$ cat src/rtl/usr_pkg.sv
// Shared definitions for the command sequencer: op encodings, command layout
// and FSM state encoding.
package usr_pkg;

    localparam int OP_W       = 2;
    localparam int DEF_DATA_W = 4;
    localparam int DEF_CNT_W  = 3;
    localparam int DEF_DEPTH  = 4;

    typedef enum logic [OP_W-1:0] {
        OP_HOLD = 2'b00,
        OP_SHL  = 2'b01,
        OP_SHR  = 2'b10,
        OP_LOAD = 2'b11
    } op_e;

    typedef enum logic {
        IDLE  = 1'b0,
        ISSUE = 1'b1
    } state_e;

    // Reference layout at default widths; the FIFO stores {op, data, count} in this order.
    typedef struct packed {
        op_e                   op;
        logic [DEF_DATA_W-1:0] data;
        logic [DEF_CNT_W-1:0]  count;
    } cmd_t;

    localparam int DEF_CMD_W = $bits(cmd_t);

    function automatic int cmd_width(input int data_w, input int cnt_w);
        return OP_W + data_w + cnt_w;
    endfunction

endpackage

$ cat src/rtl/usr_cmd_sequencer_if.sv
// Upstream command channel of the sequencer.
interface usr_cmd_sequencer_if #(
    parameter int DATA_W = 4,
    parameter int CNT_W  = 3
);
    import usr_pkg::*;

    // A command transfers on a rising edge where cmd_valid && cmd_ready; the
    // master holds its fields stable while waiting, and cmd_ready never
    // depends on cmd_valid.
    logic              cmd_valid;
    logic              cmd_ready;
    logic [OP_W-1:0]   cmd_op;
    logic [DATA_W-1:0] cmd_data;
    logic [CNT_W-1:0]  cmd_count;

    modport master (
        output cmd_valid,
        output cmd_op,
        output cmd_data,
        output cmd_count,
        input  cmd_ready
    );

    modport slave (
        input  cmd_valid,
        input  cmd_op,
        input  cmd_data,
        input  cmd_count,
        output cmd_ready
    );

endinterface

$ cat src/rtl/usr_cmd_fifo.sv
// Power-of-two command FIFO with occupancy count; push is ignored when full,
// pop is ignored when empty.
module usr_cmd_fifo #(
    parameter  int WIDTH = 9,
    parameter  int DEPTH = 4,
    localparam int AW    = $clog2(DEPTH),
    localparam int LW    = AW + 1
) (
    input  logic             clk,
    input  logic             reset,
    input  logic             push_i,
    input  logic [WIDTH-1:0] push_data_i,
    input  logic             pop_i,
    output logic [WIDTH-1:0] head_o,
    output logic             full_o,
    output logic             empty_o,
    output logic [LW-1:0]    level_o
);

    logic [WIDTH-1:0] mem_q [DEPTH];
    logic [AW-1:0]    wr_ptr_q, wr_ptr_d;
    logic [AW-1:0]    rd_ptr_q, rd_ptr_d;
    logic [LW-1:0]    level_q, level_d;
    logic             do_push;
    logic             do_pop;

    assign full_o  = (level_q == LW'(DEPTH));
    assign empty_o = (level_q == '0);
    assign level_o = level_q;
    assign head_o  = mem_q[rd_ptr_q];
    assign do_push = push_i && !full_o && !reset;
    assign do_pop  = pop_i && !empty_o && !reset;

    always_comb begin
        wr_ptr_d = wr_ptr_q;
        rd_ptr_d = rd_ptr_q;
        level_d  = level_q;
        if (do_push) begin
            wr_ptr_d = wr_ptr_q + AW'(1);
        end
        if (do_pop) begin
            rd_ptr_d = rd_ptr_q + AW'(1);
        end
        case ({do_push, do_pop})
            2'b10:   level_d = level_q + LW'(1);
            2'b01:   level_d = level_q - LW'(1);
            default: level_d = level_q;
        endcase
    end

    always_ff @(posedge clk) begin
        if (reset) begin
            wr_ptr_q <= '0;
            rd_ptr_q <= '0;
            level_q  <= '0;
        end else begin
            wr_ptr_q <= wr_ptr_d;
            rd_ptr_q <= rd_ptr_d;
            level_q  <= level_d;
        end
    end

    always_ff @(posedge clk) begin
        if (do_push) begin
            mem_q[wr_ptr_q] <= push_data_i;
        end
    end

endmodule

$ cat src/rtl/usr_cmd_sequencer.sv
// Queues shift-register commands and replays each one onto ctrl/d for
// count+1 consecutive cycles, chaining queued commands without gaps.
module usr_cmd_sequencer
    import usr_pkg::*;
#(
    parameter int DATA_W = DEF_DATA_W,
    parameter int CNT_W  = DEF_CNT_W,
    parameter int DEPTH  = DEF_DEPTH
) (
    input  logic                   clk,
    input  logic                   reset,
    usr_cmd_sequencer_if.slave     cmd,
    output logic [OP_W-1:0]        ctrl,
    output logic [DATA_W-1:0]      d,
    output logic                   busy,
    output logic                   done,
    output logic [$clog2(DEPTH):0] fifo_level,
    output state_e                 dbg_state
);

    localparam int CMD_W = OP_W + DATA_W + CNT_W;

    state_e            state_q, state_d;
    logic [OP_W-1:0]   ctrl_q, ctrl_d;
    logic [DATA_W-1:0] d_q, d_d;
    logic [CNT_W-1:0]  rem_q, rem_d;
    logic              push, pop, load;
    logic              full, empty;
    logic              last_issue;
    logic [CMD_W-1:0]  push_cmd, head_cmd;
    logic [OP_W-1:0]   head_op;
    logic [DATA_W-1:0] head_data;
    logic [CNT_W-1:0]  head_count;

    assign cmd.cmd_ready = !full && !reset;
    assign push          = cmd.cmd_valid && !full && !reset;
    assign push_cmd      = {cmd.cmd_op, cmd.cmd_data, cmd.cmd_count};

    assign head_op    = head_cmd[CMD_W-1 -: OP_W];
    assign head_data  = head_cmd[CNT_W +: DATA_W];
    assign head_count = head_cmd[CNT_W-1:0];

    usr_cmd_fifo #(
        .WIDTH (CMD_W),
        .DEPTH (DEPTH)
    ) u_fifo (
        .clk         (clk),
        .reset       (reset),
        .push_i      (push),
        .push_data_i (push_cmd),
        .pop_i       (pop),
        .head_o      (head_cmd),
        .full_o      (full),
        .empty_o     (empty),
        .level_o     (fifo_level)
    );

    assign last_issue = (state_q == ISSUE) && (rem_q == '0);

    always_comb begin
        state_d = state_q;
        ctrl_d  = ctrl_q;
        d_d     = d_q;
        rem_d   = rem_q;
        load    = 1'b0;
        case (state_q)
            IDLE: begin
                ctrl_d = OP_HOLD;
                load   = !empty;
            end
            ISSUE: begin
                if (rem_q != '0) begin
                    rem_d = rem_q - CNT_W'(1);
                end else if (!empty) begin
                    load = 1'b1;
                end else begin
                    state_d = IDLE;
                    ctrl_d  = OP_HOLD;
                end
            end
            default: begin
                state_d = IDLE;
                ctrl_d  = OP_HOLD;
            end
        endcase
        // Loading the head covers both the start from IDLE and the gapless chain.
        if (load) begin
            state_d = ISSUE;
            ctrl_d  = head_op;
            d_d     = head_data;
            rem_d   = head_count;
        end
        pop = load;
    end

    always_ff @(posedge clk) begin
        if (reset) begin
            state_q <= IDLE;
            ctrl_q  <= OP_HOLD;
            d_q     <= '0;
            rem_q   <= '0;
        end else begin
            state_q <= state_d;
            ctrl_q  <= ctrl_d;
            d_q     <= d_d;
            rem_q   <= rem_d;
        end
    end

    assign ctrl      = ctrl_q;
    assign d         = d_q;
    assign done      = last_issue && !reset;
    assign busy      = ((state_q == ISSUE) || !empty) && !reset;
    assign dbg_state = state_q;

endmodule

$ cat src/flat_wrapper.sv
// flat-port wrapper written by rule: the top's interface ports become plain ports
module usr_cmd_sequencer_flat import usr_pkg::*;
#(
    parameter int DATA_W = DEF_DATA_W,
    parameter int CNT_W  = DEF_CNT_W,
    parameter int DEPTH  = DEF_DEPTH
)
  (clk, reset, ctrl, d, busy, done, fifo_level, dbg_state, cmd_cmd_valid, cmd_cmd_op, cmd_cmd_data, cmd_cmd_count, cmd_cmd_ready);
  usr_cmd_sequencer_if #(.DATA_W(DATA_W), .CNT_W(CNT_W)) cmd_i ();
  input  logic clk;
  input  logic reset;
  output logic [OP_W-1:0] ctrl;
  output logic [DATA_W-1:0] d;
  output logic busy;
  output logic done;
  output logic [$clog2(DEPTH):0] fifo_level;
  output state_e dbg_state;
  input wire logic [$bits(cmd_i.cmd_valid)-1:0] cmd_cmd_valid;
  input wire logic [$bits(cmd_i.cmd_op)-1:0] cmd_cmd_op;
  input wire logic [$bits(cmd_i.cmd_data)-1:0] cmd_cmd_data;
  input wire logic [$bits(cmd_i.cmd_count)-1:0] cmd_cmd_count;
  output wire logic [$bits(cmd_i.cmd_ready)-1:0] cmd_cmd_ready;
  assign cmd_i.cmd_valid = cmd_cmd_valid;
  assign cmd_i.cmd_op = cmd_cmd_op;
  assign cmd_i.cmd_data = cmd_cmd_data;
  assign cmd_i.cmd_count = cmd_cmd_count;
  assign cmd_cmd_ready = cmd_i.cmd_ready;
  usr_cmd_sequencer #(.DATA_W(DATA_W), .CNT_W(CNT_W), .DEPTH(DEPTH)) u_core (.clk(clk), .reset(reset), .cmd(cmd_i), .ctrl(ctrl), .d(d), .busy(busy), .done(done), .fifo_level(fifo_level), .dbg_state(dbg_state));
endmodule
$ cat config.mk
export PLATFORM = asap7
export DESIGN_NAME = usr_cmd_sequencer_flat
export DESIGN_NICKNAME = d
export VERILOG_FILES = /design/src/rtl/usr_pkg.sv /design/src/rtl/usr_cmd_sequencer_if.sv /design/src/rtl/usr_cmd_fifo.sv /design/src/rtl/usr_cmd_sequencer.sv /design/src/flat_wrapper.sv
export SDC_FILE = /design/constraint.sdc
export NUM_CORES = 1
export LEC_CHECK = 0
export CORE_MARGIN = 1
export CORE_UTILIZATION = 49
export CORNER = TC
export CTS_CLUSTER_DIAMETER = 25
export DETAILED_ROUTE_END_ITERATION = 6
export DONT_BUFFER_PORTS = 1
export PLACE_DENSITY = 0.75
export SETUP_SLACK_MARGIN = 5.0
export SLEW_MARGIN = 20
export SYNTH_ARGS = -nofsm -noshare
export SYNTH_HDL_FRONTEND = slang
export SYNTH_SLANG_ARGS = --single-unit
$ cat constraint.sdc
# times in ps, capacitances in fF
create_clock -name clk -period 320 [get_ports clk]
set_input_delay 0 -clock clk [delete_from_list [all_inputs] [get_ports clk]]
set_output_delay 0 -clock clk [all_outputs]
set_load 2 [all_outputs]
== Word-level counts from Yosys, hierarchy flattened ==
Memories as Yosys holds them, arrays and structs flattened. A register that Yosys moved wholly into a read port is not among the register bits.
Cells that the tools add are included.

* Register bits after elaboration: 17
* Bits in latches: 0
* RAM bits: 36
* Bits in read-only memories: 0
* Input port bits: 12
* Logic and storage cells: 59
* Memories kept: 1

{| class="wikitable"
|+ Memories
! memory !! words !! bits a word !! rd ports !! clocked after memory_dff !! wr ports !! RTL line !! RTL
|-
| u_core.u_fifo.mem_q || 4 || 9 || 1 || 1 || 1 || usr_cmd_fifo.sv:20 || <nowiki>logic [WIDTH-1:0] mem_q [DEPTH];</nowiki>
|}

* $add $sub $neg: 5
* $mul: 0
* Div/mod/pow operators: 0
* Order comparisons: 0
* Eq/ne operators: 5
* Shift-type cells: 0
* Muxes and demuxes: 18
* Bitwise gates (word level): 1
* Reductions and logical operators: 22

{| class="wikitable"
|+ Operator list
! operator !! count
|-
| 1-bit logical AND || 10
|-
| 2-bit two-way mux || 5
|-
| 3-bit two-way mux || 3
|-
| 1-bit two-way mux || 7
|-
| 3-bit zero test || 2
|-
| 3-bit inequality test (second input constant) || 2
|-
| 3-bit case mux with 2 select lines || 1
|-
| 2-bit nonzero test || 3
|-
| 3-bit by 1-bit subtractor with 3-bit output (second input constant) || 2
|-
| 2-bit by 1-bit adder with 2-bit output (second input constant) || 2
|-
| 2-bit case mux with 2 select lines || 1
|-
| 2-bit AND reduction || 2
|-
| 3-bit by 1-bit adder with 3-bit output (second input constant) || 1
|-
| 3-bit == test (second input constant) || 1
|-
| 1-bit zero test || 3
|-
| 3-bit nonzero test || 1
|-
| 2-bit by 1-bit == test with 1-bit output (second input constant) || 1
|-
| 2-bit == test (second input constant) || 1
|-
| 1-bit case mux with 2 select lines || 1
|-
| 1-bit logical OR || 1
|-
| 1-bit NOT || 1
|}

== Depth between registers and ports, before layout ==
Gate-level depths: netlist of the first run.

* Depth after elaboration: 8
* Gate-level depth with buffers: 6
* Gate-level depth less buffers: 4

== By module ==
From an unflattened synthesis of the first run, not the netlist that was laid out.

* Cell total of the unflattened synthesis: 311
* Area total of the unflattened synthesis: 38.506 um^2

{| class="wikitable"
|+ By module, submodules not included
! module !! instances !! cells each !! area each (um^2)
|-
| usr_cmd_fifo || 1 || 251 || 31.055
|-
| usr_cmd_sequencer || 1 || 60 || 7.450
|}

== Least setup slack after synthesis of the first run ==
OpenSTA, ideal clock, no wires.

* Kind: reg2reg
* Start: register u_core.u_fifo.level_q[1], in the netlist u_core.u_fifo.level_o[1]
* End: register (tool-made name)
* Data arrival time: 203.4 ps
* Slack: 96.4 ps
* Stages on the path, launching flop included: 7
* Path buffers: 2
* Path through: DFFHQNx1 -> BUFx12f -> NAND3x1 -> AND2x2 -> BUFx6f -> AND3x1 -> OA21x2

{| class="wikitable"
|+ RTL lines
! what !! RTL line !! RTL
|-
| start, declared || usr_cmd_fifo.sv:23 || <nowiki>logic [LW-1:0] level_q, level_d;</nowiki>
|-
| start signal, assigned || usr_cmd_fifo.sv:59 || <nowiki>level_q <= level_d;</nowiki>
|}

== Final worst setup path of the first run ==
* Start: register u_core.u_fifo.level_q[1], in the netlist u_core.u_fifo.level_o[1]
* End: memory u_core.u_fifo.mem_q[2][7]

* Longest elaborated chain between the ends: 8

{| class="wikitable"
|+ RTL lines
! what !! RTL line !! RTL
|-
| 3-bit == test (*) || usr_cmd_fifo.sv:27 || <nowiki>assign full_o = (level_q == LW'(DEPTH));</nowiki>
|-
| 1-bit zero test (*) || usr_cmd_fifo.sv:31, usr_cmd_sequencer.sv:36 ||
|-
| 1-bit logical AND (2 in a row) || usr_cmd_sequencer.sv:36 || <nowiki>assign push = cmd.cmd_valid && !full && !reset;</nowiki>
|-
| 1-bit logical AND (*) (2 in a row) || usr_cmd_fifo.sv:31 || <nowiki>assign do_push = push_i && !full_o && !reset;</nowiki>
|-
| 1-bit two-way mux (*) || usr_cmd_fifo.sv:64 || <nowiki>if (do_push) begin</nowiki>
|-
| 1-bit two-way mux (not written as such) (*) || usr_cmd_fifo.sv:65 || <nowiki>mem_q[wr_ptr_q] <= push_data_i;</nowiki>
|-
| end, declared || usr_cmd_fifo.sv:20 ||
|}

Mark *: on every way between the ends. The rest lies on a longest branch, timed or not.

==> flow_metrics.py, run 1 <==
metrics = {
    "outcome": {
        "status": "complete, no violations",
    },
    "global_routing": {
        "grt_pass1_vias": 2524,
        "grt_use_m4_pct": 2.004,
        "m3_usage_pct": 13.95,
        "grt_overflow": 0,
        "grt_pass1_wl_um": 1164,
        "busiest_layer": "M2",
        "grt.total_usage_pct": 7.135,
        "use_m2_pct": 17.10,
        "grt_max_degree": 37,
    },
    "timing": {
        "slew_viol_final": 0,
        "setup-tns-final_ps": 0,
        "skew_ps": 6.856,
        "worst_hold_slack_ps": 1.901,
        "slew_headroom_pct": 67.78,
        "tightest_slew_ps": 103.1,
        "setup_viol": 0,
        "hold_viol_final": 0,
        "clock.fmax_mhz": 3311,
        "postLayoutSetupSlackWorst_ps": 17.98,
        "min_period_over_period_pct": 94.38,
        "rsz0062_at_grt": "false",
        "post-route-min-period_ps": 302.0,
    },
    "critical_path": {
        "worstSetupPathType": "register to register",
        "critPathCaptureType": "register",
        "arrival_ps": 351,
        "required_ps": 369,
        "worstPathMaxFanout": 30,
        "startpoint_type": "register",
    },
    "clock_tree": {
        "cts_root_buf": "BUFx2",
        "cts_made_buffers": 5,
        "cts_tree": "built",
        "clk_pin_slew_ps": 52,
        "cts_buffer_depth": 2,
        "cts_setup_buffers": 0,
        "cts.sinks": 55,
        "insertion_delay_ps": 61,
        "h-tree-depth": 2,
    },
    "power_and_ir_drop": {
        "leakage_nw": 38.93,
        "max-vdd-ir-drop_mv": 3.680,
        "p_per_area_nw_per_um2": 15240,
    },
    "yosys": {
        "yosys.area.top_type": "DFFHQNx1",
        "seq_area_frac_synth_pct": 39.44,
        "ys_seq_elements": 55,
        "synth.cell_area_um2": 40.66,
        "synth_cells": 316,
        "yosysWarnings": 1,
        "synth_ff_type": "DFFHQNx1",
        "synthArstFlopShare_pct": 0,
        "synth_top_area_share_pct": 39.44,
        "netlist-cell-type-count": 34,
        "yosys-top-cells-area": "DFFHQNx1 39%, AND4x1 7.0%, AO21x2 7.0%",
        "postSynthAreaPerCell_um2": 0.1287,
        "syn_nets": 328,
    },
    "cells_and_area": {
        "regArea_um2": 16.07,
        "drive_gt1_share_pct": 43.42,
        "utilization_pct": 55.19,
        "fin_area_um2": 44.61,
        "n_fill_cell": 449,
        "area_growth_pct": 9.716,
        "fin_nets": 368,
        "antenna_cells": 0,
        "multiInputGateArea_um2": 18.69,
    },
    "drt": {
        "ant_nets": 0,
        "wire_per_inst_um": 1.690,
        "dr.pass1.iters": 4,
        "dr.first_iter.drc_count": 82,
        "finalWirelength_um": 715,
        "drc": 0,
        "num_vias": 2800,
        "viasPerCell": 6.619,
    },
    "placement": {
        "gp_congestion": 0.5423,
        "pre_cts_slack_ps": 42.17,
        "io_buffers": 0,
        "place_hpwl_um": 461,
        "place_area_um2": 39.56,
    },
    "run": {
        "drv_cap": 0,
    },
    "floorplanning": {
        "row_count": 33,
        "start_util_pct": 50.31,
        "core_um2": 80.83,
        "die_area_um2": 123.4,
        "die_w_um": 11.11,
        "dieHeight_um": 11.11,
        "num_io_pins": 25,
    },
    "worst_hold_path": {
        "hold_class": "primary input to register",
    },
}
## area by class of cell
cell class | count | area share, %
Clock buffer | 7 | 2.059
Clock inverter | 1 | 0.2288
Inverter | 54 | 5.327
Multi-Input combinational cell | 179 | 41.90
Sequential cell | 55 | 36.01
Tap cell | 66 | 4.314
Timing Repair Buffer | 61 | 10.16
## synthesized netlist by cell type, types with 3 or more instances
cell	count
AO21x1	7
NOR2x1	6
AND3x1	7
BUFx6f	12
OR4x1	9
BUFx12f	3
NAND2x1	20
AND4x1	28
INVx1	53
BUFx3	3
OR3x1	8
OA211x2	23
AO21x2	28
DFFHQNx1	55
OA21x2	21
AOI21x1	4
AND2x2	4
BUFx2	9
## path summary, 6_finish.rpt
| path | startpoint | end | slack [ps] | depth (start not counted) |
|---|---|---|---|---|
| setup / recovery | u_core.u_fifo.level_o[1] | u_core.u_fifo.mem_q[2][7] | 18 | 7 |
| hold / removal | cmd_cmd_count[0] | u_core.u_fifo.mem_q[3][0] | 2 | 4 |
| setup reg to reg | u_core.u_fifo.level_o[1] | u_core.u_fifo.mem_q[2][7] | 18 | 7 |
| hold reg to reg | u_core.u_fifo.mem_q[3][8] | u_core.u_fifo.mem_q[3][8] | 65 | 2 |
## cells by family (layout without fill, tap and decap cells)
| kind of cell | count (synthesis) | after routing | synth area share [%] |
|---|---|---|---|
| xor gates and xnor gates | 2 | 2 | 0.8247 |
| DFF | 55 | 55 | 39.44 |
| buffers and inverters | 82 | 123 | 14.59 |
| AOI/OAI and AO/OA | 89 | 89 | 24.17 |
| and+or+nand+nor | 88 | 88 | 20.98 |
## metrics by stage
stage,cells,power [mW]
after global placement,360,0.5440
final,423,0.6797
after global routing,423,0.7014
after floorplan,316,0.5443
after detailed placement,360,0.5464
after CTS,420,0.6796
## critical path, cell delays in order (launching register included)
cell and delay, ps:
DFFHQNx2 96, NAND2x2 24, OA211x2 31, BUFx3 45, AND4x1 38, BUFx2 19
AO21x2 14, BUFx2 17
## registers in the layout, indices dropped and copies added (netlist names), named ones only
register	flops
u_core.dbg_state	1
u_core.u_fifo.rd_ptr_q	2
u_core.u_fifo.mem_q	36
u_core.d	4
u_core.u_fifo.wr_ptr_q	2
u_core.ctrl	2
u_core.rem_q	3
u_core.u_fifo.level_o	3
## layout by cell type, fill, tap and decap left out, drive strengths merged, types with 5 or more instances in the layout
cell and count:
BUF 68, INV 55, DFFHQN 55, AO21 35, AND4 28, OA211 23, OA21 21, NAND2 21
OR4 9, OR3 8, AND3 7, NOR2 6, AND2 5
## timing repair
action                     CTS  global route
setup endpoints to repair    0             6
hold endpoints to repair    55             3
hold buffers                52             3
resized for setup            0             2
## power breakdown
| group | switching [mW] | internal [mW] | leakage [nW] |
|---|---|---|---|
| registers | 0.0337 | 0.286 | 12.5 |
| logic | 0.109 | 0.128 | 25.1 |
| clock network | 0.0678 | 0.0548 | 1.32 |
## layer usage
| layer | part of all wire [%] | wire [um] |
|---|---|---|
| M2 | 42 | 301 |
| M3 | 46 | 329 |
| M4 | 9.2 | 66 |
| M5 | 2.4 | 17 |
| M6 | 0 | 0 |
| M7 | 0 | 0 |
Power figures use the tool's default switching activity.
==> run 2: changes to the inputs <==
CAP_MARGIN = 0   (was not set)
PLACE_DENSITY = 0.66   (was 0.75)
clock period = 360 ps   (was 320 ps; I/O delays follow)
==> flow_metrics.py, run 2 (synthesis results as in run 1) <==
metrics = {
    "outcome": {
        "status": "complete, no violations",
    },
    "floorplanning": {
        "die_w_um": 11.11,
        "start_util_pct": 50.31,
        "die_area_um2": 123.4,
        "dieHeight_um": 11.11,
        "core_um2": 80.83,
        "row_count": 33,
        "num_io_pins": 25,
    },
    "drt": {
        "viasPerCell": 6.747,
        "drc": 0,
        "wire_per_inst_um": 1.764,
        "num_vias": 2827,
        "finalWirelength_um": 739,
        "dr.pass1.iters": 2,
        "dr.first_iter.drc_count": 20,
        "ant_nets": 0,
    },
    "clock_tree": {
        "cts_buffer_depth": 2,
        "cts_made_buffers": 5,
        "insertion_delay_ps": 60,
        "ctsHoldBuffers": 52,
        "clk_pin_slew_ps": 52,
        "cts_root_buf": "BUFx2",
        "cts.sinks": 55,
        "h-tree-depth": 2,
        "cts_setup_buffers": 0,
        "cts_tree": "built",
        "ctsResizeCount": 0,
    },
    "critical_path": {
        "slowest_stage": "DFFHQNx1",
        "critPathTopFamily": "flip-flops",
        "startpoint_type": "register",
        "path_depth": 7,
        "worstPathMaxFanout": 30,
        "reg2reg_depth": 7,
        "crit_path_frequent_cell": "BUFx2",
        "path_buf_inv": 3,
        "path_cells": "NAND2x2 > OA211x2 > BUFx3 > AND4x1 > BUFx2 > AO21x2 > BUFx2",
        "worstSetupPathType": "register to register",
        "arrival_ps": 363,
        "crit_path_max_incr_delay_ps": 100,
        "critPathCaptureType": "register",
        "required_ps": 410,
    },
    "worst_hold_path": {
        "min_path_cells": 4,
        "hold_class": "primary input to register",
    },
    "cells_and_area": {
        "largest_register": "u_core.u_fifo.mem_q",
        "area_growth_pct": 9.931,
        "fin_nets": 364,
        "final_cell_mix": "57 x BUFx2, 55 x DFFHQNx1, 53 x INVx1, 28 x AND4x1, 28 x AO21x2",
        "fin_area_um2": 44.70,
        "antenna_cells": 0,
        "largest_register_ffs": 36,
        "drive_gt1_share_pct": 42.21,
        "layout_commonest_cell": "BUFx2",
    },
    "timing": {
        "min_period_over_period_pct": 87.02,
        "rsz0062_at_grt": "false",
        "tightest_slew_ps": 108.7,
        "setup-tns-final_ps": 0,
        "hold_viol_final": 0,
        "slew_headroom_pct": 66.05,
        "setup_viol": 0,
        "skew_ps": 6.465,
        "post-route-min-period_ps": 313.3,
        "clock.fmax_mhz": 3192,
        "slew_viol_final": 0,
    },
    "power_and_ir_drop": {
        "max-vdd-ir-drop_mv": 3.641,
        "p_per_area_nw_per_um2": 14160,
        "leakage_nw": 39.11,
    },
    "run": {
        "drv_cap": 0,
    },
    "global_routing": {
        "m3_usage_pct": 15.13,
        "grt_pass1_wl_um": 1195,
        "grt_overflow": 0,
        "grt_use_m4_pct": 1.610,
        "grt_max_degree": 37,
        "use_m2_pct": 17.68,
        "grt.total_usage_pct": 7.520,
        "busiest_layer": "M2",
        "grt_pass1_vias": 2592,
    },
    "placement": {
        "gp_congestion": 0.5202,
        "place_hpwl_um": 466.3,
        "io_buffers": 0,
        "place_area_um2": 39.47,
    },
}
## run 2: worst reg2reg max path, stage by stage (launching register included)
cell      delay [ps]
DFFHQNx1         100
NAND2x2           30
OA211x2           33
BUFx3             46
AND4x1            43
BUFx2             19
AO21x2            15
BUFx2             18
## run 2: area by class of cell
cell class,instances,area [um^2]
fillers,462,36.13
clock buffers,8,1.443
flip-flops and latches,55,16.04
well taps,66,1.925
multi-input cells,179,18.69
inverters,54,2.377
repair buffers,57,4.228
## run 2: power by group
| group | internal, mW | switching (mW) | leakage, nW |
|---|---|---|---|
| combinational | 0.111 | 0.0939 | 24.6 |
| sequential | 0.254 | 0.0331 | 12.4 |
| clock | 0.0809 | 0.0601 | 2.08 |
## run 2: layer usage
metal,share of wire (%),routed length (um)
M2,42,311
M3,48,357
M4,6.4,47
M5,3.2,24
M6,0,0
M7,0,0
## run 2: final timing paths
kind / slack (ps) / end / startpoint
setup reg to reg: 47 / u_core.u_fifo.mem_q[1][6] / u_core.u_fifo.level_o[1]
setup / recovery: 47 / u_core.u_fifo.mem_q[1][6] / u_core.u_fifo.level_o[1]
hold reg to reg: 65 / u_core.u_fifo.mem_q[3][3] / u_core.u_fifo.mem_q[3][3]
hold / removal: 2 / u_core.u_fifo.mem_q[3][6] / cmd_cmd_data[3]
## run 2: stage by stage
stage	setup WS (ps)	utilization, %	hold WS (ps)	std cells	power, mW
finish	46.73	55.30	2.347	419	0.6329
global route	39.34	55.30	0.7092	419	0.6524
CTS	51.06	55.30	0.04719	419	0.6350
detailed placement	80.33	48.83	-4.531	359	0.4847
global placement	84.41	48.83	-4.458	359	0.4832
floorplan	136.4	-	-5.291	316	0.4838
==> run 3: changes to the inputs <==
CORE_MARGIN = 0.5   (was 1)
CORE_UTILIZATION = 47   (was 49)
PLACE_DENSITY = not set   (was 0.66)
==> flow_metrics.py, run 3 (synthesis results as in run 1) <==
metrics = {
    "outcome": {
        "status": "complete, no violations",
    },
    "timing": {
        "setup_viol": 0,
        "postLayoutSetupSlackWorst_ps": 42.59,
        "clock.fmax_mhz": 3151,
        "min_period_over_period_pct": 88.17,
        "hold_viol_final": 0,
        "worst_hold_slack_ps": 2.947,
        "setup-tns-final_ps": 0,
        "tightest_slew_ps": 113.7,
        "rsz0062_at_grt": "false",
        "skew_ps": 6.752,
        "slew_viol_final": 0,
        "post-route-min-period_ps": 317.4,
        "slew_headroom_pct": 64.47,
    },
    "cells_and_area": {
        "area_growth_pct": 10.79,
        "fin_nets": 368,
        "drive_gt1_share_pct": 42.86,
        "largest_register_ffs": 36,
        "n_fill_cell": 466,
        "antenna_cells": 0,
        "largest_register": "u_core.u_fifo.mem_q",
        "final_cell_mix": "61 x BUFx2, 55 x DFFHQNx1, 53 x INVx1, 28 x AND4x1, 28 x AO21x2",
        "layout_commonest_cell": "BUFx2",
    },
    "clock_tree": {
        "cts_tree": "built",
        "cts_root_buf": "BUFx2",
        "h-tree-depth": 2,
        "cts.sinks": 55,
        "cts_buffer_depth": 2,
        "clk_pin_slew_ps": 51,
        "insertion_delay_ps": 61,
        "ctsResizeCount": 0,
        "cts_made_buffers": 5,
    },
    "critical_path": {
        "critPathCaptureType": "register",
        "startpoint_type": "register",
        "arrival_ps": 367,
        "cp-startpoint": "u_core.u_fifo.level_o[1]",
        "worstSetupPathType": "register to register",
        "required_ps": 409,
        "r2r_slack_ps": 43,
        "reg2reg_depth": 7,
        "worstPathMaxFanout": 30,
        "r2r-end": "u_core.u_fifo.mem_q[0][4]",
        "timing.rr.start": "u_core.u_fifo.level_o[1]",
    },
    "worst_hold_path": {
        "holdCritStartpoint": "cmd_cmd_count[0]",
        "min_path_cells": 4,
        "min_to": "u_core.u_fifo.mem_q[3][0]",
        "hold_class": "primary input to register",
    },
    "floorplanning": {
        "dieHeight_um": 10.30,
        "die_area_um2": 106.1,
        "num_io_pins": 25,
        "row_count": 34,
        "core_um2": 84.77,
        "start_util_pct": 47.97,
        "die_w_um": 10.30,
    },
    "drt": {
        "wire_per_inst_um": 1.788,
        "drc": 0,
        "num_vias": 2797,
        "dr.pass1.iters": 3,
        "viasPerCell": 6.581,
        "ant_nets": 0,
        "dr.first_iter.drc_count": 63,
        "finalWirelength_um": 760,
    },
    "placement": {
        "gp_congestion": 0.5224,
        "place_hpwl_um": 469.5,
        "io_buffers": 0,
        "pre_cts_slack_ps": 80.68,
    },
    "global_routing": {
        "grt_overflow": 0,
        "grt_pass1_wl_um": 1197,
        "grt_pass1_vias": 2532,
        "grt.total_usage_pct": 8.811,
        "grt_max_degree": 37,
    },
    "power_and_ir_drop": {
        "leakage_nw": 39.45,
        "p_per_area_nw_per_um2": 14070,
        "max-vdd-ir-drop_mv": 3.641,
    },
    "run": {
        "drv_cap": 0,
    },
}
[run 3: changes by cell type in the layout (fill, tap and decap cells not counted), sizes merged]
cell / previous run / this run
BUF: 65 / 69
[run 3: how the worst max path moves through the flow]
| stage | slack, ps | endpoint |
|---|---|---|
| floorplan | 136 | register |
| global placement | 83 | u_core.u_fifo.mem_q[1][1] |
| detailed placement | 81 | u_core.u_fifo.mem_q[1][1] |
| CTS | 50 | u_core.u_fifo.mem_q[2][3] |
| global route | 37 | u_core.u_fifo.mem_q[2][3] |
| finish | 43 | u_core.u_fifo.mem_q[0][4] |
[run 3: timing repair]
| item | 4_1_cts | 5_1_grt |
|---|---|---|
| setup buffers | 0 | 0 |
| hold buffers | 52 | 4 |
| endpoints found under the hold margin | 55 | 4 |
[run 3: layer usage]
layer  GRT usage, %  routed length, um
M3            17.49                376
M6                0                  0
M5            2.763                 21
M2            20.87                321
M7                0                  0
M4            1.762                 41
[run 3: layout make-up]
cell class              instances  area [um^2]  area share, %
inverters                      54        2.377          5.275
flip-flops and latches         55        16.04          35.60
multi-input cells             179        18.69          41.49
repair buffers                 61        4.520          10.03
clock buffers                   8        1.443          3.204
well taps                      68        1.983          4.401
[run 3: critical path, stage by stage, from the launching register on]
cell and delay [ps]:
DFFHQNx1 100, NAND2x2 29, OA211x2 33, BUFx3 48, AND4x1 38, BUFx2 18
AO21x2 15, BUFx2 18
[run 3: metrics by stage]
step           utilization [%]  instance area [um^2]  total power, mW  instances
2_1_floorplan                -                 40.66           0.4838        316
3_3_place_gp             46.63                 39.53           0.4836        361
3_5_place_dp             46.63                 39.53           0.4850        361
4_1_cts                  52.80                 44.76           0.6342        421
5_1_grt                  53.15                 45.05           0.6543        425
6_report                 53.15                 45.05           0.6338        425
[run 3: power breakdown]
group	switching (mW)	total (mW)	internal (mW)	leakage [nW]
Sequential	0.0330	0.287	0.254	12.4
Clock	0.0600	0.141	0.0808	2.08
Combinational	0.0945	0.206	0.111	25.0
Total	0.188	0.634	0.446	39.5
